<file path="src/rtl/rnn_pkg.sv">
// rnn_pkg: shared Q4.12 fixed-point types, constants and the dot-product FSM states
package rnn_pkg;
   typedef logic signed [15:0] fx16_t;
   localparam int FRAC_BITS = 12;
   localparam fx16_t FX_MAX = 16'h7FFF;
   localparam fx16_t FX_MIN = 16'h8000;
   localparam fx16_t FX_ONE = 16'h1000;
   typedef enum logic [2:0] {IDLE, ACCUM, DRAIN, FINISH, HOLD} state_t;
endpackage

</file>
<file path="src/rtl/fx_round_sat.sv">
// fx_round_sat: rounds a wide Q.24 value half-up to Q4.12 and saturates to 16 bits
module fx_round_sat import rnn_pkg::*; #(
   parameter int ACC_W = 40
) (
   input  logic signed [ACC_W-1:0] acc,
   output fx16_t                   q
);
   localparam logic signed [ACC_W-1:0] HALF = ACC_W'(2 ** (FRAC_BITS - 1));
   localparam logic signed [ACC_W-1:0] HI = ACC_W'(32767);
   localparam logic signed [ACC_W-1:0] LO = ACC_W'(-32768);
   logic signed [ACC_W-1:0] r;
   always_comb begin
      r = (acc + HALF) >>> FRAC_BITS;
      q = r > HI ? FX_MAX : r < LO ? FX_MIN : fx16_t'(r[15:0]);
   end
endmodule

</file>
<file path="src/rtl/dot_accumulator.sv">
// dot_accumulator: streams N_TERMS Q4.12 w/x pairs, accumulates their products plus
// a bias, and hands a rounded, saturated Q4.12 pre-activation downstream.
module dot_accumulator import rnn_pkg::*; #(
   parameter int N_TERMS = 16,
   parameter int ACC_W   = 40
) (
   input  logic  clk,
   input  logic  rst_n,
   input  logic  start,
   input  fx16_t bias,
   input  logic  in_valid,
   output logic  in_ready,
   input  fx16_t w,
   input  fx16_t x,
   output logic  out_valid,
   input  logic  out_ready,
   output fx16_t out,
   output logic  busy
);
   localparam int CW = $clog2(N_TERMS + 1);
   state_t                  state;
   logic [CW-1:0]           cnt;
   logic signed [31:0]      prod;
   logic                    prod_v;
   logic signed [ACC_W-1:0] acc;
   logic signed [ACC_W-1:0] sum;
   fx16_t                   bias_q;
   fx16_t                   rounded;
   logic                    accept;
   assign accept = in_valid && in_ready;
   // bias is Q4.12, aligned to the Q8.24 accumulator before rounding
   assign sum = acc + (ACC_W'(bias_q) <<< FRAC_BITS);
   fx_round_sat #(.ACC_W(ACC_W)) u_round_sat (.acc(sum), .q(rounded));
   always_ff @(posedge clk or negedge rst_n) begin
      if (!rst_n) begin
         state     <= IDLE;
         cnt       <= '0;
         prod      <= '0;
         prod_v    <= 1'b0;
         acc       <= '0;
         bias_q    <= '0;
         out       <= '0;
         out_valid <= 1'b0;
         in_ready  <= 1'b0;
         busy      <= 1'b0;
      end else begin
         prod_v <= accept;
         if (accept) prod <= 32'(w) * 32'(x);
         if (prod_v) acc <= acc + ACC_W'(prod);
         case (state)
            IDLE: if (start) begin
               state    <= ACCUM;
               bias_q   <= bias;
               acc      <= '0;
               cnt      <= '0;
               in_ready <= 1'b1;
               busy     <= 1'b1;
            end
            ACCUM: if (accept) begin
               cnt <= cnt + 1'b1;
               if (cnt == CW'(N_TERMS - 1)) begin
                  state    <= DRAIN;
                  in_ready <= 1'b0;
               end
            end
            DRAIN: state <= FINISH;
            FINISH: begin
               out       <= rounded;
               out_valid <= 1'b1;
               state     <= HOLD;
            end
            HOLD: if (out_ready) begin
               out_valid <= 1'b0;
               busy      <= 1'b0;
               state     <= IDLE;
            end
            default: state <= IDLE;
         endcase
      end
   end
endmodule
</file>
<file path="config.mk">
export PLATFORM = asap7
export DESIGN_NAME = dot_accumulator
export DESIGN_NICKNAME = d
export VERILOG_FILES = /design/src/rtl/rnn_pkg.sv /design/src/rtl/fx_round_sat.sv /design/src/rtl/dot_accumulator.sv
export SDC_FILE = /design/constraint.sdc
export NUM_CORES = 1
export LEC_CHECK = 0
export ABC_AREA = 1
export BUFFER_PORTS_ARGS = -buffer_cell BUFx2_ASAP7_75t_R
export CORE_ASPECT_RATIO = 1.2
export CORE_MARGIN = 2.5
export CORE_UTILIZATION = 34
export CORNER = TC
export CTS_BUF_LIST = BUFx8_ASAP7_75t_R BUFx16f_ASAP7_75t_R
export DETAILED_ROUTE_END_ITERATION = 8
export MAX_ROUTING_LAYER = M5
export PLACE_DENSITY = 0.53
export SYNTH_ARGS = -nofsm -noshare
export SYNTH_HDL_FRONTEND = slang
export SYNTH_SLANG_ARGS = --single-unit
export TNS_END_PERCENT = 10
</file>
<file path="constraint.sdc">
# times in ps, capacitances in fF
create_clock -name clk -period 1134 [get_ports clk]
set_input_delay 113.4 -clock clk [delete_from_list [all_inputs] [get_ports clk]]
set_output_delay 113.4 -clock clk [all_outputs]
set_load 1 [all_outputs]
</file>
==> run metrics, run 1 <==
die area=1113 sq um; Setup crit start=w[15]; Worst Path Buf+Inv=5; Worst setup EP type=flip-flop; critical path launch point type=input pin; internal reg-to-reg setup slack=520 ps; clock sink total=116; Reg area=43.97 sq um; Yosys reg bits=116; hold crit path type=input pin to flip-flop; Initial Utilization=34.39%; cell breakdown of the critical path=BUFx2, NAND2x1, XOR2x2, XOR2x2, INVx1, XOR2x2, INVx1, FAx1, FAx1, INVx1, FAx1, INVx1, FAx1, XOR2x2, AND2x2, AND2x2, NAND2x1, OA211x2, OAI21x1, XOR2x1, OAI21x1; critical path arrival=930 ps; CP Data Required Time=1185 ps; RSZ-0062 raised after global routing=false; drt wl/cell=1.807 um; most area-consuming cells after synthesis=FAx1 18%, DFFASRHQNx1 16%, XOR2x2 12%; Clk Latency, worst-skew pair=82 ps; chip height=36.05 um; FILL cells=3996; layout net count=2765; post-route ant nets=0; Reg-to-Reg Start=acc[12]; residual DRC count=0; Avg Cell Area, Syn=0.1160 sq um; FMAX=1138 MHz; Worst Skew=10.37 ps; first-pass GRT wire length=8.496 mm; antenna cells=0; multi-input gate area in the final layout=199.4 sq um; Ports=72; Critical Path Sink=prod[31]; largest net degree at the start of global routing=69; GRT Util Overall=7.322%; setup TNS=0 ps; P&R area growth vs syn=6.985%; IO buf count=71; CTS tree=done; # setup viols final=0; clock-pin slew on the worst setup and hold paths=13 ps; post-synth top area cell=FAx1; remaining global-route overflow=0; final count of hold timing violations=0; Crit path depth=21; Tightest Pin Transition=244.3 ps; H-tree depth=4; final cell area excluding filler cells=292.3 sq um; final core occ=36.79%; num rows=114; WS Path Type=input pin to flip-flop; fin crit period=879.1 ps; Max Cap Viol=0; hold_buf cts=0; CP max FO=16; dpl hpwl=4.340 mm; Synth top area share=17.70%; Post-synth ARST share=100.0%; outcome=finished clean; Pre-antenna DRT Iters=4; total CTS buffers=17; core area=794.5 sq um; vias=17030; Max Buffers Root-to-Sink=2; worst reg2reg endpoint=out[13]; Final Slew Violations=0; vias in the first global route=17260; Slew HR=23.67%; Seq/Total Area, Yosys=16.09%; Mapped Area=273.2 sq um; post-CTS setup buffer count=0; main flop type after synthesis=DFFASRHQNx1; Yosys cell types=42; WHS Path Cells=2; worst stage delay on the critical path=118 ps; Placer Congestion=0.6289; vias per inst=6.139; cells after synthesis=2355; slowest CP cell=FAx1; Placed Instance Area=284.7 sq um; die width=30.88 um; 1st-iter DRT viols=369; Crit path max-delay family=adder cells; yosys warns=1; fraction of layout cells with a size suffix above 1=30.79%; # resized after CTS=0; reg2reg path depth=20; Routed WL=5.014 mm; Tcrit/Tclk final=77.52%; Clock Tree Root=BUFx8
metal layers:
metal / track usage (%) / vias to the layer above / wire length, um
M2: 12.81 / 9868 / 2032
M6: - / 0 / 0
M3: 12.14 / 466 / 2635
M4: 0.9736 / 60 / 226
M5: 1.138 / 0 / 120
M1: - / 6635 / -
M7: - / - / 0
state kept, by name, summed over array words and instances (netlist names):
signal and cells:
out 16, state 3, bias_q 16, in_ready 1
busy 1, out_valid 1, prod_v 1, cnt 5
prod 32, acc 40
placed cells by master, fill, tap and decap left out, types with 5 or more instances in the layout:
master,n
INVx1,508
AND2x2,335
FAx1,237
XOR2x2,197
NOR2x1,194
AO21x1,185
DFFASRHQNx1,116
TIEHIx1,116
NAND2x1,110
AOI21x1,96
BUFx2,70
OAI21x1,61
OA21x2,41
XNOR2x2,41
AND3x1,25
BUFx16f,16
OR2x2,15
OR3x1,12
NAND3x1,10
XNOR2x1,10
NAND2x2,9
MAJx2,6
XOR2x1,6
AO221x1,6
AO32x1,5
INVx2,5
NOR3x1,5
cells in the mapped netlist, drive strengths merged (2+ instances only):
cell type  number
OAI22           2
OR2            15
AO221           6
OA211           4
XNOR2          51
FA            237
OA21           41
NAND3          11
AOI211          3
AND2          338
OR4             3
BUF            88
NAND2         119
OAI21          61
AOI221          4
OR3            12
MAJ             6
DFFASRHQN     116
NOR3            5
AO22            4
XOR2          203
AO21          185
NOR2          197
AO32            5
AOI21          96
AND3           26
INV           511
AOI22           3
kinds of logic (layout without fill, tap and decap cells):
| kind of cell | Yosys count | after routing | synth area share [%] |
|---|---|---|---|
| simple gates | 727 | 727 | 24.10 |
| compound gates | 415 | 415 | 15.90 |
| xor+xnor | 254 | 254 | 14.99 |
| fa+ha+maj | 243 | 243 | 17.99 |
| other cells | 1 | 116 | 0.01601 |
| buf+inv | 599 | 617 | 10.91 |
| flops | 116 | 116 | 16.09 |
area by class of cell:
cell class              count  share of cell area [%]
clock buffers              17                   1.815
repair buffers             74                   1.865
multi-input cells        1639                   68.21
inverters                 511                   7.666
well taps                 286                   2.853
clock inverters            15                  0.8080
flip-flops and latches    116                   15.04
tie cells                 116                   1.736
stage by stage:
stage	hold WS (ps)	cells	setup slack, ps
floorplan	54.75	2470	249.5
global placement	56.79	2742	183.1
detailed placement	57.12	2742	173.6
CTS	47.76	2774	252.9
global route	51.09	2774	218.1
finish	54.64	2774	254.9
worst min path at each step:
| stage | slack [ps] | endpoint | from |
|---|---|---|---|
| after floorplan | 55 | prod[2] | prod[2] |
| after global placement | 57 | prod[2] | prod[2] |
| after detailed placement | 57 | prod[2] | prod[2] |
| after CTS | 48 | bias_q[7] | bias[7] |
| after global routing | 51 | bias_q[4] | bias[4] |
| final | 55 | bias_q[4] | bias[4] |
Power of run 1 is left out: the tool's default activity adds up to more than one toggle a clock period on the data nets, which glitch-free logic cannot reach.
==> run 2: changes to the inputs <==
Clock period 1134 ps to 820 ps, I/O delays scaled along.
==> run metrics, run 2 (synthesis gave the netlist of run 1 again) <==
Tcrit/Tclk final=94.87%; vias=17360 (was 17030); # setup viols final=0 (unchanged); drt wl/cell=1.758 um (was 1.807 um); multi-input gate area in the final layout=199.6 sq um (was 199.4 sq um); hold_buf cts=0 (unchanged); post-CTS setup buffer count=0 (unchanged); num rows=114 (unchanged); layout net count=2865 (was 2765); Reg-to-Reg Start=acc[12] (unchanged); total CTS buffers=17 (unchanged); FMAX=1286 MHz; fraction of layout cells with a size suffix above 1=33.67% (was 30.79%); post-route ant nets=0 (unchanged); max FFs per register=40 (unchanged); final count of hold timing violations=0 (unchanged); Max Buffers Root-to-Sink=2 (unchanged); CTS tree=done (unchanged); Setup crit start=x[3] (was w[15]); chip height=36.05 um (unchanged); Final Slew Violations=0 (unchanged); Reg area=43.97 sq um (unchanged); die width=30.88 um (unchanged); Max Cap Viol=0 (unchanged); antenna cells=0 (unchanged); die area=1113 sq um (unchanged); fin crit period=777.9 ps; critical path arrival=826 ps (was 930 ps); setup TNS=0 ps (unchanged); commonest non-fill, non-tap cells in the layout=505 x INVx1, 333 x AND2x2, 237 x FAx1, 197 x XOR2x2, 194 x NOR2x1 (was 508 x INVx1, 335 x AND2x2, 237 x FAx1, 197 x XOR2x2, 194 x NOR2x1); clock-pin slew on the worst setup and hold paths=12 ps (was 13 ps); P&R area growth vs syn=10.26% (was 6.985%); remaining global-route overflow=0 (unchanged); CP Data Required Time=868 ps (was 1185 ps); largest net degree at the start of global routing=117 (was 69); Most flops, register=acc (unchanged); vias per inst=6.041 (was 6.139); Slew HR=3.657% (was 23.67%); Initial Utilization=34.39% (unchanged); Routed WL=5.050 mm (was 5.014 mm); critical path launch point type=input pin (unchanged); residual DRC count=0 (unchanged); # resized after CTS=0 (unchanged); CP max FO=7 (was 16); most common cell after layout, fill and taps aside=INVx1 (unchanged); Clk Latency, worst-skew pair=82 ps (about the same); Tightest Pin Transition=308.3 ps (was 244.3 ps); WS Path Type=input pin to flip-flop (unchanged); Ports=72 (unchanged); Clock Tree Root=BUFx8 (unchanged); Worst setup EP type=flip-flop (unchanged); Worst Skew=10.49 ps (was 10.37 ps); hold crit path type=input pin to async pin (was input pin to flip-flop); IO buf count=71 (unchanged); core area=794.5 sq um (unchanged); H-tree depth=4 (unchanged); RSZ-0062 raised after global routing=false (unchanged); Pre-antenna DRT Iters=5 (was 4); outcome=finished clean (unchanged); vias in the first global route=17740 (was 17260); dpl hpwl=4.498 mm (was 4.340 mm); 1st-iter DRT viols=379 (was 369); GRT Util Overall=7.359% (was 7.322%); clock sink total=116 (unchanged); Largest regs=acc x40, prod x32 (unchanged); FILL cells=4115 (was 3996); first-pass GRT wire length=8.524 mm (was 8.496 mm); Placer Congestion=0.6454 (was 0.6289)
[run 2: cell type report]
cell class	count	share of cell area [%]
clock buffer	21	1.994
clock inverter	10	0.2274
inverter	511	7.453
multi-input combinational	1639	66.26
sequential	116	14.60
tap	286	2.768
tie	116	1.684
timing repair buffer	174	5.023
[run 2: path summary, 6_finish.rpt]
check	to	slack (ps)	depth (start not counted)
min reg2reg	out[15]	57	1
max	prod[31]	42	23
max reg2reg	out[1]	208	20
min	bias_q[2]	23	2
min in group clk	bias_q[7]	25	2
max in group asynchronous	acc[36]	696	2
[run 2: per-stage QoR]
| step | std cells | util [%] | cell area [sq um] | setup slack, ps | hold WS (ps) |
|---|---|---|---|---|---|
| 3_5_place_dp | 2842 | 37.08 | 294.6 | -44.76 | 57.03 |
| 2_1_floorplan | 2470 | - | 278.7 | -1.782 | 54.75 |
| 4_1_cts | 2873 | 37.92 | 301.3 | 34.08 | 19.51 |
| 6_report | 2873 | 37.92 | 301.3 | 42.10 | 23.06 |
| 3_3_place_gp | 2842 | 37.08 | 294.6 | -41.34 | 56.78 |
| 5_1_grt | 2873 | 37.92 | 301.3 | 3.054 | 19.83 |
[run 2: critical path, stage by stage]
cell	delay (ps)
BUFx2	24
BUFx3	26
BUFx6f	20
NAND2x2	13
XOR2x2	29
XOR2x2	38
INVx2	9
XOR2x2	35
INVx2	10
FAx1	112
FAx1	94
INVx1	26
FAx1	43
INVx1	19
FAx1	59
XOR2x2	47
AND2x4	23
AND2x4	18
NAND2x1	11
OA211x2	28
OAI21x1	13
XOR2x1	27
OAI21x1	13
[run 2: per-layer routing]
layer  track usage (%)  up-vias  wire length, um
M1                   -     6839                -
M2               12.49     9981             2022
M3               12.53      467             2705
M4              0.8438       68              197
M5               1.282        0              125
M6                   -        0                0
M7                   -        -                0
Power of run 2 is left out for the same reason.
==> run 3: changes to the inputs <==
Settings changed: CORE_ASPECT_RATIO 1.2 to not set, SKIP_CTS_REPAIR_TIMING set to 1.
==> run metrics, run 3 (synthesis gave the netlist of run 1 again) <==
outcome=finished clean (unchanged); GR peak layer=M2 (was M3); dpl hpwl=4.403 mm (was 4.498 mm); largest net degree at the start of global routing=117 (unchanged); die area=1112 sq um (was 1113 sq um); internal reg-to-reg setup slack=207 ps (was 208 ps); Worst setup EP type=flip-flop (unchanged); Layout Cells excl Fill=2855 (was 2873); IO buf count=71 (unchanged); max FFs per register=40 (unchanged); post-route ant nets=0 (unchanged); die width=33.35 um (was 30.88 um); final count of hold timing violations=0 (unchanged); Initial Utilization=34.39% (about the same); reg2reg path depth=20 (unchanged); Tightest Pin Transition=236.5 ps (was 308.3 ps); Clk Latency, worst-skew pair=82 ps (about the same); drt wl/cell=1.738 um (was 1.758 um); commonest non-fill, non-tap cells in the layout=504 x INVx1, 333 x AND2x2, 237 x FAx1, 197 x XOR2x2, 194 x NOR2x1 (was 505 x INVx1, 333 x AND2x2, 237 x FAx1, 197 x XOR2x2, 194 x NOR2x1); Max Buffers Root-to-Sink=2 (unchanged); RSZ-0062 raised after global routing=false (unchanged); core area=794.6 sq um (was 794.5 sq um); critical path arrival=834 ps (was 826 ps); Placed Instance Area=294.2 sq um (was 294.6 sq um); Clock Tree Root=BUFx8 (unchanged); FILL cells=3959 (was 4115); num rows=104 (was 114); CTS tree=done (unchanged); antenna cells=0 (unchanged); Largest regs=acc x40, prod x32 (unchanged); clock-pin slew on the worst setup and hold paths=12 ps (about the same); layout net count=2871 (was 2865); critical path launch point type=input pin (unchanged); M2 Use GR=13.88% (was 12.49%); Pre-antenna DRT Iters=4 (was 5); Routed WL=4.961 mm (was 5.050 mm); WS Path Type=input pin to flip-flop (unchanged); first-pass GRT wire length=8.470 mm (was 8.524 mm); Final Slew Violations=0 (unchanged); 1st-iter DRT viols=385 (was 379); # setup viols final=0 (unchanged); total CTS buffers=17 (unchanged); Slew HR=26.09% (was 3.657%); CP max FO=10 (was 7); P&R area growth vs syn=10.25% (was 10.26%); Most flops, register=acc (unchanged); Ports=72 (unchanged); clock sink total=116 (unchanged); most common cell after layout, fill and taps aside=INVx1 (unchanged); Worst Skew=10.14 ps (was 10.49 ps); M4 Usage GRT=0.8867% (was 0.8438%); grt M3 use=11.30% (was 12.53%); H-tree depth=4 (unchanged); CP Data Required Time=873 ps (was 868 ps); final cell area excluding filler cells=301.3 sq um (about the same); fraction of layout cells with a size suffix above 1=33.89% (was 33.67%); remaining global-route overflow=0 (unchanged); Tcrit/Tclk final=95.29% (was 94.87%); vias in the first global route=17230 (was 17740); GRT Util Overall=7.314% (was 7.359%); vias=17420 (was 17360); fin crit period=781.4 ps (was 777.9 ps); Placer Congestion=0.6129 (was 0.6454); FMAX=1280 MHz (was 1286 MHz); chip height=33.35 um (was 36.05 um); Max Cap Viol=0 (unchanged); placed cell count=2822 (was 2842); vias per inst=6.102 (was 6.041); hold crit path type=input pin to async pin (unchanged); residual DRC count=0 (unchanged)
==> run 3: cell count changes in the layout (fill, tap and decap cells not counted), sizes merged <==
cell,change
BUF,+2
INV,+5
==> run 3: worst paths after layout <==
check,startpoint,to
hold reg to reg,prod[2],prod[2]
setup / recovery,x[2],prod[26]
hold / removal,rst_n,cnt[1]
max in group asynchronous,rst_n,prod[4]
min in group clk,bias[7],bias_q[7]
setup reg to reg,acc[12],out[6]
==> run 3: final cells by class <==
cell class,instances,area (sq um),area share [%]
multi-input combinational,1639,199.6,66.26
sequential,116,43.97,14.60
timing repair buffer,180,15.89,5.275
clock inverter,15,1.327,0.4404
tap,261,7.611,2.526
tie,116,5.074,1.684
clock buffer,17,5.307,1.762
inverter,511,22.45,7.453
==> run 3: through the flow <==
stage / util (%) / TNS (ps) / setup slack, ps / hold WS, ps
final: 37.91 / 0 / 38.62 / 20.71
after global routing: 37.91 / 0 / 12.83 / 16.86
after CTS: 37.86 / 0 / 44.13 / 19.01
after detailed placement: 37.02 / -205.0 / -37.33 / 56.97
after global placement: 37.02 / -211.9 / -41.74 / 56.92
after floorplan: - / -5.194 / -1.782 / 54.75
==> run 3: layer usage <==
layer | wire length, um | part of all wire, %
M7 | 0 | 0
M6 | 0 | 0
M5 | 112 | 2.3
M4 | 259 | 5.2
M3 | 2455 | 49
M2 | 2134 | 43
==> run 3: worst max-delay path, cell delays in order <==
cell and delay (ps):
BUFx2 28, AND2x2 31, FAx1 53, INVx1 20
FAx1 74, NOR2x1 26, FAx1 46, INVx1 19
FAx1 42, INVx1 19, FAx1 70, XOR2x2 49
AO21x1 20, AO21x1 20, NAND2x1 12, AO22x1 30
OR3x1 28, INVx1 14, AND3x1 33, OR2x2 24
AO21x2 29, AOI21x1 13, XNOR2x2 29, AO21x1 17
Power of run 3 is left out for the same reason.
